==> config.mk <==
export PLATFORM = asap7
export DESIGN_NAME = instruction_fetch
export DESIGN_NICKNAME = d
export VERILOG_FILES = /design/src/rtl/proc_pkg.sv /design/src/rtl/fetch_buffer.sv /design/src/rtl/instruction_fetch.sv
export SDC_FILE = /design/constraint.sdc
export NUM_CORES = 1
export LEC_CHECK = 0
export BUFFER_PORTS_ARGS = -buffer_cell BUFx4_ASAP7_75t_R
export CAP_MARGIN = 20
export CORE_MARGIN = 1.5
export CORE_UTILIZATION = 45
export CORNER = BC
export DETAILED_ROUTE_END_ITERATION = 6
export GPL_ROUTABILITY_DRIVEN = 0
export PLACE_DENSITY = 0.64
export SLEW_MARGIN = 15
export SYNTH_ARGS = -nofsm -noshare
export SYNTH_HDL_FRONTEND = slang
export SYNTH_SLANG_ARGS = --single-unit
==> constraint.sdc <==
# times in ps, capacitances in fF
create_clock -name clk -period 620 [get_ports clk]
set_input_delay 62 -clock clk [delete_from_list [all_inputs] [get_ports clk]]
set_output_delay 62 -clock clk [all_outputs]
set_load 0.5 [all_outputs]
==> src/rtl/proc_pkg.sv <==
// proc_pkg: fetch state encoding, datapath widths and instruction field layout shared with decode
package proc_pkg;
  localparam int INST_W = 16;
  localparam int ADDR_W = 16;
  localparam int OPC_LSB = 12;
  localparam int OPC_W = 4;
  localparam int RS_LSB = 9;
  localparam int RT_LSB = 6;
  localparam int RD_LSB = 3;
  localparam int REG_W = 3;
  localparam int FUNC_LSB = 0;
  localparam int FUNC_W = 3;
  localparam int IMM_W = 6;
  typedef enum logic [1:0] {S_IDLE, S_REQ, S_FLUSH} fetch_state_t;
  function automatic logic [OPC_W-1:0] opcode(input logic [INST_W-1:0] i);
    return i[OPC_LSB +: OPC_W];
  endfunction
endpackage

==> src/rtl/fetch_buffer.sv <==
// fetch_buffer: 2-entry FIFO of {pc, instruction} pairs between fetch and decode
module fetch_buffer
  import proc_pkg::*;
(
  input  logic              clk,
  input  logic              rst_n,
  input  logic              i_push,
  input  logic              i_pop,
  input  logic              i_clr,
  input  logic [ADDR_W-1:0] i_pc,
  input  logic [INST_W-1:0] i_data,
  output logic [1:0]        o_count,
  output logic [ADDR_W-1:0] o_pc,
  output logic [INST_W-1:0] o_data
);
  logic [ADDR_W-1:0] r_pc [2];
  logic [INST_W-1:0] r_data [2];
  logic              r_wp;
  logic              r_rp;
  logic [1:0]        r_cnt;
  // storage and pointers; clear wins over any push/pop in the same cycle
  always_ff @(posedge clk or negedge rst_n) begin
    if (!rst_n) begin
      r_pc   <= '{'0, '0};
      r_data <= '{'0, '0};
      r_wp   <= 1'b0;
      r_rp   <= 1'b0;
      r_cnt  <= 2'd0;
    end else if (i_clr) begin
      r_wp  <= 1'b0;
      r_rp  <= 1'b0;
      r_cnt <= 2'd0;
    end else begin
      if (i_push) begin
        r_pc[r_wp]   <= i_pc;
        r_data[r_wp] <= i_data;
        r_wp         <= ~r_wp;
      end
      if (i_pop) r_rp <= ~r_rp;
      r_cnt <= r_cnt + 2'(i_push) - 2'(i_pop);
    end
  end
  assign o_count = r_cnt;
  assign o_pc    = r_pc[r_rp];
  assign o_data  = r_data[r_rp];
endmodule

==> src/rtl/instruction_fetch.sv <==
// instruction_fetch: single-outstanding instruction fetcher with redirect flush and 2-entry decode buffer
module instruction_fetch
  import proc_pkg::*;
#(
  parameter logic [ADDR_W-1:0] RESET_PC = 16'h0000
) (
  input  logic              clk,
  input  logic              rst_n,
  output logic              imem_req,
  output logic [ADDR_W-1:0] imem_addr,
  input  logic              imem_ack,
  input  logic [INST_W-1:0] imem_rdata,
  input  logic              redirect_valid,
  input  logic [ADDR_W-1:0] redirect_pc,
  output logic              inst_valid,
  input  logic              inst_ready,
  output logic [INST_W-1:0] instruction,
  output logic [ADDR_W-1:0] inst_pc
);
  fetch_state_t      r_state;
  fetch_state_t      w_next;
  logic [ADDR_W-1:0] r_pc;
  logic [ADDR_W-1:0] r_flush_addr;
  logic [ADDR_W-1:0] w_pc_n;
  logic [ADDR_W-1:0] w_flush_addr_n;
  logic              w_req;
  logic              w_ack;
  logic              w_push;
  logic              w_pop;
  logic              w_valid;
  logic [1:0]        w_count;
  // state, fetch pc and the address of a request being flushed
  always_ff @(posedge clk or negedge rst_n) begin
    if (!rst_n) begin
      r_state      <= S_IDLE;
      r_pc         <= RESET_PC;
      r_flush_addr <= RESET_PC;
    end else begin
      r_state      <= w_next;
      r_pc         <= w_pc_n;
      r_flush_addr <= w_flush_addr_n;
    end
  end
  // request holds until ack because count only grows on an ack; redirect mid-request parks the old address in FLUSH
  always_comb begin
    w_req          = (r_state == S_REQ && w_count != 2'd2) || r_state == S_FLUSH;
    w_ack          = imem_ack && w_req;
    w_valid        = w_count != 2'd0;
    w_pop          = w_valid && inst_ready;
    w_push         = w_ack && r_state == S_REQ && !redirect_valid;
    w_next         = r_state == S_IDLE  ? S_REQ :
                     r_state == S_FLUSH ? (w_ack ? S_REQ : S_FLUSH) :
                     (redirect_valid && w_req && !w_ack ? S_FLUSH : S_REQ);
    w_flush_addr_n = (r_state == S_REQ && w_next == S_FLUSH) ? r_pc : r_flush_addr;
    w_pc_n         = redirect_valid ? redirect_pc : w_push ? r_pc + ADDR_W'(1) : r_pc;
  end
  fetch_buffer u_buf (
    .clk     (clk),
    .rst_n   (rst_n),
    .i_push  (w_push),
    .i_pop   (w_pop),
    .i_clr   (redirect_valid),
    .i_pc    (r_pc),
    .i_data  (imem_rdata),
    .o_count (w_count),
    .o_pc    (inst_pc),
    .o_data  (instruction)
  );
  assign imem_req   = w_req;
  assign imem_addr  = r_state == S_FLUSH ? r_flush_addr : r_pc;
  assign inst_valid = w_valid;
endmodule

### Word level (Yosys, flattened, before mapping)

Index checks and enable logic that the tools add are counted.

| storage, ports and cells | value |
|---|---|
| input port bits | 37 |
| word-level logic and storage cells | 64 |
| register bits | 102 |
| output and inout port bits | 50 |

| operators by class | value |
|---|---|
| add/subtract/negate cells | 3 |
| bitwise logic cells | 5 |
| reduce and logical (&&, ||, !) cells | 17 |
| $lt $le $gt $ge | 3 |
| eq/ne operators | 4 |
| muxes and demuxes | 22 |

Operators with widths:

| kind | count |
|---|---|
| 16-bit 2-to-1 mux | 10 |
| 32-bit bitwise mux | 2 |
| 16-bit by 1-bit adder with 16-bit output, second input constant | 1 |
| 16-bit demux with 1-bit select | 1 |
| 2-bit 2-to-1 mux | 5 |
| 1-bit logical AND | 9 |
| 2-bit nonzero test | 3 |
| 2-bit == test, second input constant | 2 |
| 2-bit >= comparator, second input constant | 2 |
| 1-bit 2-to-1 mux | 4 |
| 1-bit NOT with 2-bit output | 2 |
| 1-bit NOT | 3 |
| 2-bit by 1-bit adder with 2-bit output | 1 |
| 2-bit by 1-bit == test with 1-bit output, second input constant | 1 |
| 1-bit logical NOT | 2 |
| 2-bit logical NOT | 1 |
| 2-bit by 1-bit < comparator with 1-bit output, second input constant | 1 |
| 2-bit != test, second input constant | 1 |
| 2-bit AND reduction | 1 |
| 2-bit by 1-bit subtractor with 2-bit output | 1 |
| 1-bit logical OR | 1 |

### Longest topological paths before layout

Gate-level depths: netlist (run 1).

| logic depth | value |
|---|---|
| depth in word-level cells | 11 |
| mapped depth | 8 |
| mapped depth without buffers | 5 |

### Cells and area by module

From an unflattened synthesis (run 1), not the netlist that was laid out.

| second synthesis, totals | value |
|---|---|
| cells, all modules | 565 |
| area total of the unflattened synthesis | 81.590 µm² |

Modules (own cells, without submodules):

| module | times used | sequential area each (µm²) | area an instance (µm²) | cells an instance |
|---|---|---|---|---|
| fetch_buffer | 1 | 25.777 | 49.237 | 335 |
| instruction_fetch | 1 | 12.889 | 32.353 | 230 |

### Worst setup path after synthesis (run 1)

No wires, ideal clock.

| path | value |
|---|---|
| kind | register to register |
| start point | register u_buf.r_cnt[0] (netlist: u_buf.o_count[0]) |
| end point | register u_buf.r_pc[10] (netlist bit) |
| stages on the path, launching flop included | 9 |
| clock period less this slack | 200.9 ps |
| setup time | 14.7 ps |
| path slack | 419.1 ps |
| arrival time | 186.2 ps |
| buffers on the path | 3 |
| data required time | 605.3 ps |
| path through | DFFASRHQNx1 > INVx1 > OA211x2 > BUFx3 > AND4x1 > BUFx3 > BUFx4f > NAND2x1 > OA21x2 |

| on the way | value |
|---|---|
| word-level cells in the longest chain between the ends | 7 |

Ends and longest elaborated chain:

| element | line | RTL |
|---|---|---|
| from (decl) | fetch_buffer.sv:20 | `logic [1:0] r_cnt;` |
| from (signal assigned) | fetch_buffer.sv:40 | `r_cnt <= r_cnt + 2'(i_push) - 2'(i_pop);` |
| 2-bit != test | instruction_fetch.sv:46 | `w_req = (r_state == S_REQ && w_count != 2'd2) \|\| r_state == S_FLUSH;` |
| 1-bit logical AND | instruction_fetch.sv:46 |  |
| 1-bit logical OR | instruction_fetch.sv:46 |  |
| 1-bit logical AND | instruction_fetch.sv:47 | `w_ack = imem_ack && w_req;` |
| 1-bit logical AND (2 in a row) | instruction_fetch.sv:50 | `w_push = w_ack && r_state == S_REQ && !redirect_valid;` |
| 2-bit AND reduction (no source line) | n/a |  |
| to (signal assigned) | fetch_buffer.sv:24 | `r_pc <= '{'0, '0};` |
| to (signal, indexed assignment) | fetch_buffer.sv:35 | `r_pc[r_wp] <= i_pc;` |
| to (decl) | fetch_buffer.sv:16 | `logic [ADDR_W-1:0] r_pc [2];` |

Every way passes these cells.
A chain may end at the register's enable or synchronous reset.

### Worst setup path after layout (run 1)

| path | value |
|---|---|
| start point | register u_buf.r_rp |
| end point | output port inst_pc[1] |

| on the way | value |
|---|---|
| word-level cells in the longest chain between the ends | 4 |

Ends and longest elaborated chain:

| element | line | RTL |
|---|---|---|
| from (decl) | fetch_buffer.sv:19 | `logic r_rp;` |
| from (signal assigned) | fetch_buffer.sv:39 | `if (i_pop) r_rp <= ~r_rp;` |
| 1-bit NOT with 2-bit output (not written as such) | fetch_buffer.sv:44 | `assign o_pc = r_pc[r_rp];` |
| 16-bit 2-to-1 mux (not written as such) (3 in a row) | fetch_buffer.sv:44 |  |
| to (decl) | instruction_fetch.sv:18 | `output logic [ADDR_W-1:0] inst_pc` |

Every way passes these cells. The select of a mux whose other input is x is not followed.

==> impl_metrics.json, run 1 <==
{
  "cts.path.max_buffers": 2,
  "grt_overflow": 0,
  "synth_simple_gate_area_frac": 0.216,
  "drt-vias-per-instance": 6.63,
  "wl_per_cell_um": 2.00,
  "cts_root_buf": "BUFx4",
  "ys_warn_count": 1,
  "final.setup.tns_ps": 0,
  "wl_m4_um": 129,
  "grt_max_degree": 103,
  "grt_pass1_wl_um": 2590,
  "peakVddDrop_mv": 1.91,
  "leakage_uw": 0.0472,
  "min_period_over_period": 0.600,
  "critPathMaxStageDelay_ps": 122,
  "antenna_left": 0,
  "die_area_um2": 266,
  "multiInputGateArea_um2": 35.5,
  "io_pins": 87,
  "layout_common_cells": "102 x DFFASRHQNx1, 102 x TIEHIx1, 95 x BUFx4",
  "grt_usage": 0.0757,
  "synth_comb_area_leader": "simple AND/OR/NAND/NOR gates",
  "cap_viol_max_count": 0,
  "ys_seq_area_frac": 0.486,
  "remaining_drc_errors": 0,
  "status": "complete, no violations",
  "h-tree-depth": 3,
  "drt_iter0_drc": 118,
  "worst_slew_pin_slew_ps": 240,
  "critPathMaxFanout": 36,
  "setup-violations-final": 0,
  "synthArstFlopShare": 1.00,
  "wirelength_m2_um": 658,
  "dp_hpwl_um": 1140,
  "crit_buf_inv": 2,
  "ys_seq_elements": 102,
  "crit_chain": "BUFx3 -> NAND2x1 -> OA21x2 -> BUFx4",
  "seq_area_um2": 38.7,
  "slew_violations": 0,
  "synth_compound_area_frac": 0.195,
  "synth_cells": 549,
  "slew_headroom": 0.251,
  "path_clk_slew_ps": 24,
  "holdWs_ps": 28.2,
  "num-fill-cells": 911,
  "critical_path_class": "flip-flop to primary output",
  "start_util": 0.462,
  "startpoint_type": "flip-flop",
  "yosys.cell_types.count": 31,
  "synth-xor-area-share": 0.0353,
  "wirelength_um": 1620,
  "synth-adder-area-share": 0,
  "m3_length_um": 759,
  "fin_nets": 747,
  "die_y_um": 16.3,
  "coreArea_um2": 172,
  "antennaDiodeCount": 0,
  "area_delta_synth_final_pct": 18.7,
  "syn_area_per_cell_um2": 0.145,
  "numPortBuffers": 86,
  "cts_sinks": 102,
  "worst-endpoint-arrival_ps": 310,
  "crit_required_ps": 558,
  "synth_area_um2": 79.6,
  "hold_viol": 0,
  "cpMaxStageDelayCell": "DFFASRHQNx1",
  "clock_latency_ps": 50,
  "first_global_vias": 4959,
  "post_cts.repair.setup_buffers": 0,
  "vias": 5376,
  "fin_crit_ps": 372,
  "fmax_mhz": 2690,
  "fp-row-count": 48,
  "cts_tree": "done",
  "post_cts_resized": 0,
  "rsz0062_at_grt": "false",
  "p_per_area_nw_per_um2": 8750,
  "cts_hold_buf": 0,
  "die_w_um": 16.3,
  "total_power_uw": 827,
  "cts_buffers": 9,
  "critPathTopFamily": "flip-flops",
  "clock_skew_ps": 3.59,
  "cp-end-kind": "primary output",
  "synth_flop_cell": "DFFASRHQNx1",
  "drive_gt1_frac": 0.365,
  "hold_path.class": "input port to flip-flop",
  "drtPass1Iterations": 4
}
sequential cells by signal, indices dropped and copies added (netlist names):
signal and cells:
u_buf.r_pc 32, u_buf.r_rp 1, r_flush_addr 16, u_buf.o_count 2, r_pc 16, u_buf.r_wp 1, r_state 2, u_buf.r_data 32
Yosys cell counts (2+ instances only):
library cell / n / area, µm²
NAND2x1: 74 / 6.47
XOR2x2: 3 / 0.481
BUFx3: 9 / 0.787
OR3x1: 4 / 0.350
AO21x1: 39 / 3.41
XNOR2x1: 6 / 1.05
AND2x2: 52 / 4.55
AND4x1: 4 / 0.408
OR5x1: 2 / 0.233
OA21x2: 75 / 7.65
DFFASRHQNx1: 102 / 38.7
OR4x1: 4 / 0.408
AND3x1: 16 / 1.40
NOR2x1: 20 / 1.75
AO21x2: 6 / 0.612
INVx1: 48 / 2.10
AND4x2: 2 / 0.233
XNOR2x2: 8 / 1.28
AND5x1: 5 / 0.583
BUFx4f: 2 / 0.233
OA211x2: 3 / 0.350
BUFx2: 29 / 2.11
AOI21x1: 28 / 3.27
cell type report:
cell class / instances / share of cell area
Tap cell: 96 / 0.0296
Inverter: 48 / 0.0222
Tie cell: 102 / 0.0472
Timing Repair Buffer: 90 / 0.0990
Multi-Input combinational cell: 357 / 0.376
Clock buffer: 12 / 0.0131
Sequential cell: 102 / 0.409
Clock inverter: 4 / 0.00401
through the flow:
stage / setup WS (ps) / utilization / cells / cell area, µm²
after floorplan: 419 / - / 650 / 84.0
after global placement: 292 / 0.537 / 793 / 92.5
after detailed placement: 307 / 0.540 / 795 / 92.9
after CTS: 250 / 0.549 / 811 / 94.5
after global routing: 233 / 0.549 / 811 / 94.5
final: 248 / 0.549 / 811 / 94.5
worst paths after layout:
path	startpoint	to	slack (ps)	depth (start not counted)
worst min register to register	r_flush_addr[3]$_DFFE_PN0P_	r_flush_addr[3]$_DFFE_PN0P_	39	1
worst max register to register	r_state[0]$_DFF_PN0_	u_buf.r_pc[25]$_DFFE_PN0P_	347	4
worst min-delay path	imem_rdata[12]	u_buf.r_data[28]$_DFFE_PN0P_	28	2
worst max-delay path	u_buf.r_rp$_DFFE_PN0P_	inst_pc[1]	248	4
min in group asynchronous	rst_n	r_flush_addr[11]$_DFFE_PN0P_	40	1
max in group asynchronous	rst_n	u_buf.r_pc[10]$_DFFE_PN0P_	520	1
routing by layer:
metal,GRT usage,vias to the layer above,share of wire
M7,0,-,0
M6,0,0,0
M5,0.0278,0,0.047
M4,0.0195,68,0.079
M3,0.143,300,0.47
M2,0.182,3015,0.41
M1,-,1993,-
cells by family (layout without fill, tap and decap cells):
logic type / count (synthesis) / in the layout
AND/OR/NAND/NOR: 188 / 188
flip-flops: 102 / 102
AO/OA/AOI/OAI: 152 / 152
buffers and inverters: 89 / 154
other: 1 / 102
XOR/XNOR: 17 / 17
where the power goes:
part	total [µW]	leakage (µW)	internal, µW	switching [µW]
clock	137	0.00122	51.0	86.4
combinational	298	0.0340	183	115
sequential	391	0.0120	335	56.4
total	827	0.0472	569	258
Power figures use the tool's default switching activity.
==> inputs of run 2 (changes only) <==
ABC_AREA = 1   (was default)
clock period = 369 ps   (was 620 ps; I/O delays follow)
==> impl_metrics.json, run 2 <==
{
  "status": "complete, no violations",
  "critical_path_class": "flip-flop to flip-flop",
  "post_cts.repair.setup_buffers": 0,
  "first_global_vias": 5169,
  "peakVddDrop_mv": 3.89,
  "die_w_um": 16.3,
  "min_period_over_period": 0.793,
  "path_clk_slew_ps": 21,
  "syn_area_per_cell_um2": 0.140,
  "cts_root_buf": "BUFx4",
  "p_per_area_nw_per_um2": 19800,
  "remaining_drc_errors": 0,
  "drt_iter0_drc": 103,
  "leakage_uw": 0.0441,
  "slew_violations": 0,
  "synth_top_cell_by_area": "DFFASRHQNx1",
  "num-fill-cells": 938,
  "wirelength_um": 1620,
  "drtPass1Iterations": 3,
  "fin_nets": 785,
  "ys_warn_count": 1,
  "final.setup.tns_ps": 0,
  "synthArstFlopShare": 1.00,
  "dp_slack_ps": 57.4,
  "post-route-cell-area_um2": 95.9,
  "vias": 5508,
  "crit_required_ps": 405,
  "dp_hpwl_um": 1140,
  "startpoint_type": "flip-flop",
  "slew_headroom": 0.478,
  "hold_path.class": "input port to flip-flop",
  "clock_latency_ps": 49,
  "multiInputGateArea_um2": 35.7,
  "die_area_um2": 267,
  "ys_seq_area_frac": 0.483,
  "grt_usage": 0.0744,
  "m4_usage": 0.0222,
  "m3_length_um": 768,
  "mostFrequentLayoutCell": "AO21x1",
  "yosysMostFrequentCell": "AO21x1",
  "cp-end-kind": "flip-flop",
  "synth_flop_cell": "DFFASRHQNx1",
  "wl_m4_um": 142,
  "hold_viol": 0,
  "cts_tree": "done",
  "antenna_left": 0,
  "start_util": 0.465,
  "synth_top_area_frac": 0.483,
  "fin_crit_ps": 292,
  "io_pins": 87,
  "cts.path.max_buffers": 2,
  "layout_common_cells": "108 x AO21x1, 102 x DFFASRHQNx1, 102 x TIEHIx1",
  "worst-endpoint-arrival_ps": 328,
  "rsz0062_at_grt": "false",
  "fin_util": 0.557,
  "clock_skew_ps": 2.80,
  "fmax_mhz": 3420,
  "top_regs": "u_buf.r_data: 32 flops, u_buf.r_pc: 32 flops",
  "seq_area_um2": 38.7,
  "grt_max_degree": 103,
  "drive_gt1_frac": 0.220,
  "total_power_uw": 1900,
  "worst_slew_pin_slew_ps": 167,
  "grt_use_m3": 0.140,
  "synth_cells": 573,
  "top_usage_layer": "M2",
  "cts_sinks": 102,
  "critPathMaxFanout": 49,
  "h-tree-depth": 3,
  "cts_buffers": 9,
  "placed_cell_area_um2": 94.0,
  "setup_slack_ps": 76.5,
  "grt_pass1_wl_um": 2580,
  "area_delta_synth_final_pct": 19.7,
  "synth_area_leaders": "DFFASRHQNx1 48%, AO21x1 12%, NOR2x1 11%",
  "wirelength_m2_um": 652,
  "grt_use_m2": 0.179,
  "die_y_um": 16.3,
  "antennaDiodeCount": 0,
  "synth_area_um2": 80.1,
  "yosys.cell_types.count": 30,
  "numPortBuffers": 86,
  "ys_top_cells_by_count": "108 x AO21x1, 102 x DFFASRHQNx1, 101 x NOR2x1",
  "fp-row-count": 48,
  "setup-violations-final": 0,
  "grt_overflow": 0,
  "coreArea_um2": 172,
  "cap_viol_max_count": 0,
  "ys_seq_elements": 102,
  "wl_per_cell_um": 1.91,
  "drt-vias-per-instance": 6.50
}
## run 2: logic make-up after synthesis
family,Yosys count,share of synthesized area
flops,102,0.483
other cells,1,0.000546
xor+xnor,4,0.00801
buf+inv,96,0.0715
compound gates,182,0.225
simple gates,188,0.213
## run 2: area by class of cell
class	count	share of cell area
timing repair buffer	97	0.105
tap	96	0.0292
sequential	102	0.403
clock buffer	13	0.0143
tie	102	0.0465
multi-input combinational	374	0.372
clock inverter	1	0.000760
inverter	62	0.0289
## run 2: per-layer routing
metal / share of wire / up-vias
M1: - / 2092
M2: 0.40 / 3083
M3: 0.47 / 284
M4: 0.088 / 49
M5: 0.035 / 0
M6: 0 / 0
M7: 0 / -
## run 2: final timing paths
kind / from / end / slack [ps] / cells past startpoint
setup reg to reg: r_state[0]$_DFF_PN0_ / u_buf.r_data[19]$_DFFE_PN0P_ / 77 / 8
hold reg to reg: u_buf.r_data[24]$_DFFE_PN0P_ / u_buf.r_data[24]$_DFFE_PN0P_ / 47 / 2
setup / recovery: r_state[0]$_DFF_PN0_ / u_buf.r_data[19]$_DFFE_PN0P_ / 77 / 8
min in group asynchronous: rst_n / u_buf.r_data[3]$_DFFE_PN0P_ / 6 / 2
hold / removal: redirect_pc[6] / r_pc[6]$_DFFE_PN0P_ / 3 / 3
max in group asynchronous: rst_n / u_buf.o_count[1]$_DFF_PN0_ / 284 / 3
## run 2: timing repair
action                    CTS  global route
hold buffers                0             2
gates resized for setup     0             0
hold endpoints to repair    0             7
## run 2: power by group
part	total (µW)	internal, µW	leakage, µW	switching [µW]
sequential	792	655	0.0120	137
clock	219	88.6	0.00109	130
combinational	885	506	0.0311	379
## run 2: critical path, cell delays in order (launching register included)
cell and delay, ps:
DFFASRHQNx1 53, INVx2 10, NAND2x1 16, NOR2x2 17
INVx2 12, NOR2x2 12, BUFx3 33, NAND2x2 73
AO21x2 33
## run 2: through the flow
| stage | hold slack, ps | instances |
|---|---|---|
| after global routing | 0.388 | 847 |
| after floorplan | 20.0 | 674 |
| after global placement | 47.4 | 830 |
| after CTS | 0.882 | 844 |
| after detailed placement | 47.5 | 830 |
| final | 2.63 | 847 |
==> inputs of run 3 (changes only) <==
PLACE_DENSITY = 0.66   (was 0.64)
clock period = 260 ps   (was 369 ps; I/O delays follow)
==> impl_metrics.json, run 3 (synthesis gave the netlist of run 2 again) <==
{
  "coreArea_um2": 172,
  "grt_usage": 0.0754,
  "die_w_um": 16.3,
  "top_regs": "u_buf.r_data: 32 flops, u_buf.r_pc: 32 flops",
  "antenna_left": 0,
  "antennaDiodeCount": 0,
  "drt_iter0_drc": 153,
  "worst_slew_pin_slew_ps": 116,
  "clock_skew_ps": 3.58,
  "cts_buffers": 9,
  "mostFrequentLayoutCell": "AO21x1",
  "numPortBuffers": 86,
  "clock_latency_ps": 49,
  "setup-violations-final": 0,
  "fmax_mhz": 3960,
  "wirelength_um": 1620,
  "vias": 5635,
  "fp-row-count": 48,
  "wl_per_cell_um": 1.83,
  "ff2ff_path_depth": 8,
  "grt_overflow": 0,
  "drive_gt1_frac": 0.255,
  "slew_violations": 0,
  "leakage_uw": 0.0467,
  "fin_util": 0.575,
  "fin_crit_ps": 252,
  "m4_usage": 0.0193,
  "cts_root_buf": "BUFx4",
  "grt_max_degree": 67,
  "holdPathStages": 4,
  "ff2ff_setup_slack_ps": 19,
  "cp-end-kind": "primary output",
  "first_global_vias": 5353,
  "hold_end": "r_pc[13]$_DFFE_PN0P_",
  "h-tree-depth": 3,
  "cts_tree": "done",
  "worst-endpoint-arrival_ps": 226,
  "p_per_area_nw_per_um2": 27800,
  "die_y_um": 16.3,
  "grt_use_m3": 0.146,
  "crit_required_ps": 234,
  "min_period_over_period": 0.971,
  "cts.path.max_buffers": 2,
  "critical_path_class": "flip-flop to primary output",
  "cts_sinks": 102,
  "die_area_um2": 267,
  "post_cts_resized": 0,
  "startpoint_type": "flip-flop",
  "grt_pass1_wl_um": 2640,
  "layout_common_cells": "108 x AO21x1, 102 x DFFASRHQNx1, 102 x TIEHIx1",
  "final.setup.tns_ps": 0,
  "drt-vias-per-instance": 6.38,
  "cap_viol_max_count": 0,
  "hp-start": "redirect_pc[13]",
  "r2r-end": "u_buf.r_data[14]$_DFFE_PN0P_",
  "num-fill-cells": 953,
  "timing.rr.start": "r_state[0]$_DFF_PN0_",
  "slew_headroom": 0.638,
  "top_usage_layer": "M2",
  "rsz0062_at_grt": "false",
  "grt_use_m2": 0.183,
  "area_delta_synth_final_pct": 23.5,
  "path_clk_slew_ps": 22,
  "fin_nets": 821,
  "dp_hpwl_um": 1180,
  "io_pins": 87,
  "drtPass1Iterations": 2,
  "start_util": 0.465,
  "remaining_drc_errors": 0,
  "peakVddDrop_mv": 5.41,
  "hold_path.class": "input port to flip-flop",
  "critPathMaxFanout": 31,
  "hold_viol": 0,
  "status": "complete, no violations"
}
==> run 3: cell count changes in the layout (fill, tap and decap cells not counted) <==
cell,previous run,this run
BUFx16f,1,0
BUFx8,0,3
BUFx6f,2,7
INVx3,2,1
BUFx2,5,33
BUFx3,6,8
==> run 3: power breakdown <==
group,internal [µW],leakage (µW),switching (µW),total [µW]
logic,731,0.0334,553,1280
clock network,166,0.00141,186,352
registers,930,0.0120,182,1110
==> run 3: metrics by stage <==
stage,total power [µW],instances,worst slack (ps),area (µm²),hold WS (ps)
final,2750,883,7.57,99.0,3.50
after global routing,2850,883,0.221,99.0,0.672
after CTS,2770,883,10.3,99.0,2.23
after detailed placement,2410,837,26.3,94.9,41.9
after global placement,2400,837,28.7,94.9,41.7
after floorplan,2000,674,61.0,84.5,9.10
==> run 3: worst max-delay path by stage <==
stage / start / endpoint / slack, ps
CTS: r_state[1]$_DFF_PN0_ / imem_addr[11] / 10
finish: r_state[1]$_DFF_PN0_ / imem_addr[11] / 8
global placement: u_buf.o_count[1]$_DFF_PN0_ / r_pc[11]$_DFFE_PN0P_ / 29
detailed placement: u_buf.o_count[1]$_DFF_PN0_ / r_pc[11]$_DFFE_PN0P_ / 26
global route: r_state[1]$_DFF_PN0_ / imem_addr[14] / 0.2
floorplan: r_pc[0]$_DFFE_PN0P_ / r_pc[10]$_DFFE_PN0P_ / 61
==> run 3: final cells by class <==
class                      instances  area, µm²  area share
clock buffer                      14       1.75      0.0177
inverter                          62       2.77      0.0280
multi-input combinational        374       35.7       0.361
sequential                       102       38.7       0.391
tap                               96       2.80      0.0283
tie                              102       4.46      0.0451
timing repair buffer             133       12.8       0.130
==> run 3: timing repair <==
action / 4_1_cts / 5_1_grt
endpoints found under the hold margin: 71 / 0
hold buffers: 32 / 0
setup buffers: 0 / 0
==> run 3: routing by layer <==
layer / up-vias / part of all wire / wire length (µm)
M2: 3152 / 0.41 / 665
M3: 270 / 0.47 / 768
M1: 2164 / - / -
M7: - / 0 / 0
M6: 0 / 0 / 0
M4: 49 / 0.084 / 136
M5: 0 / 0.029 / 47
==> run 3: worst max-delay path, stage by stage, from the launching register on <==
cell	delay, ps
DFFASRHQNx1	51
INVx1	14
NAND2x1	10
BUFx3	33
NOR2x1	15
AO21x1	18
BUFx4	19
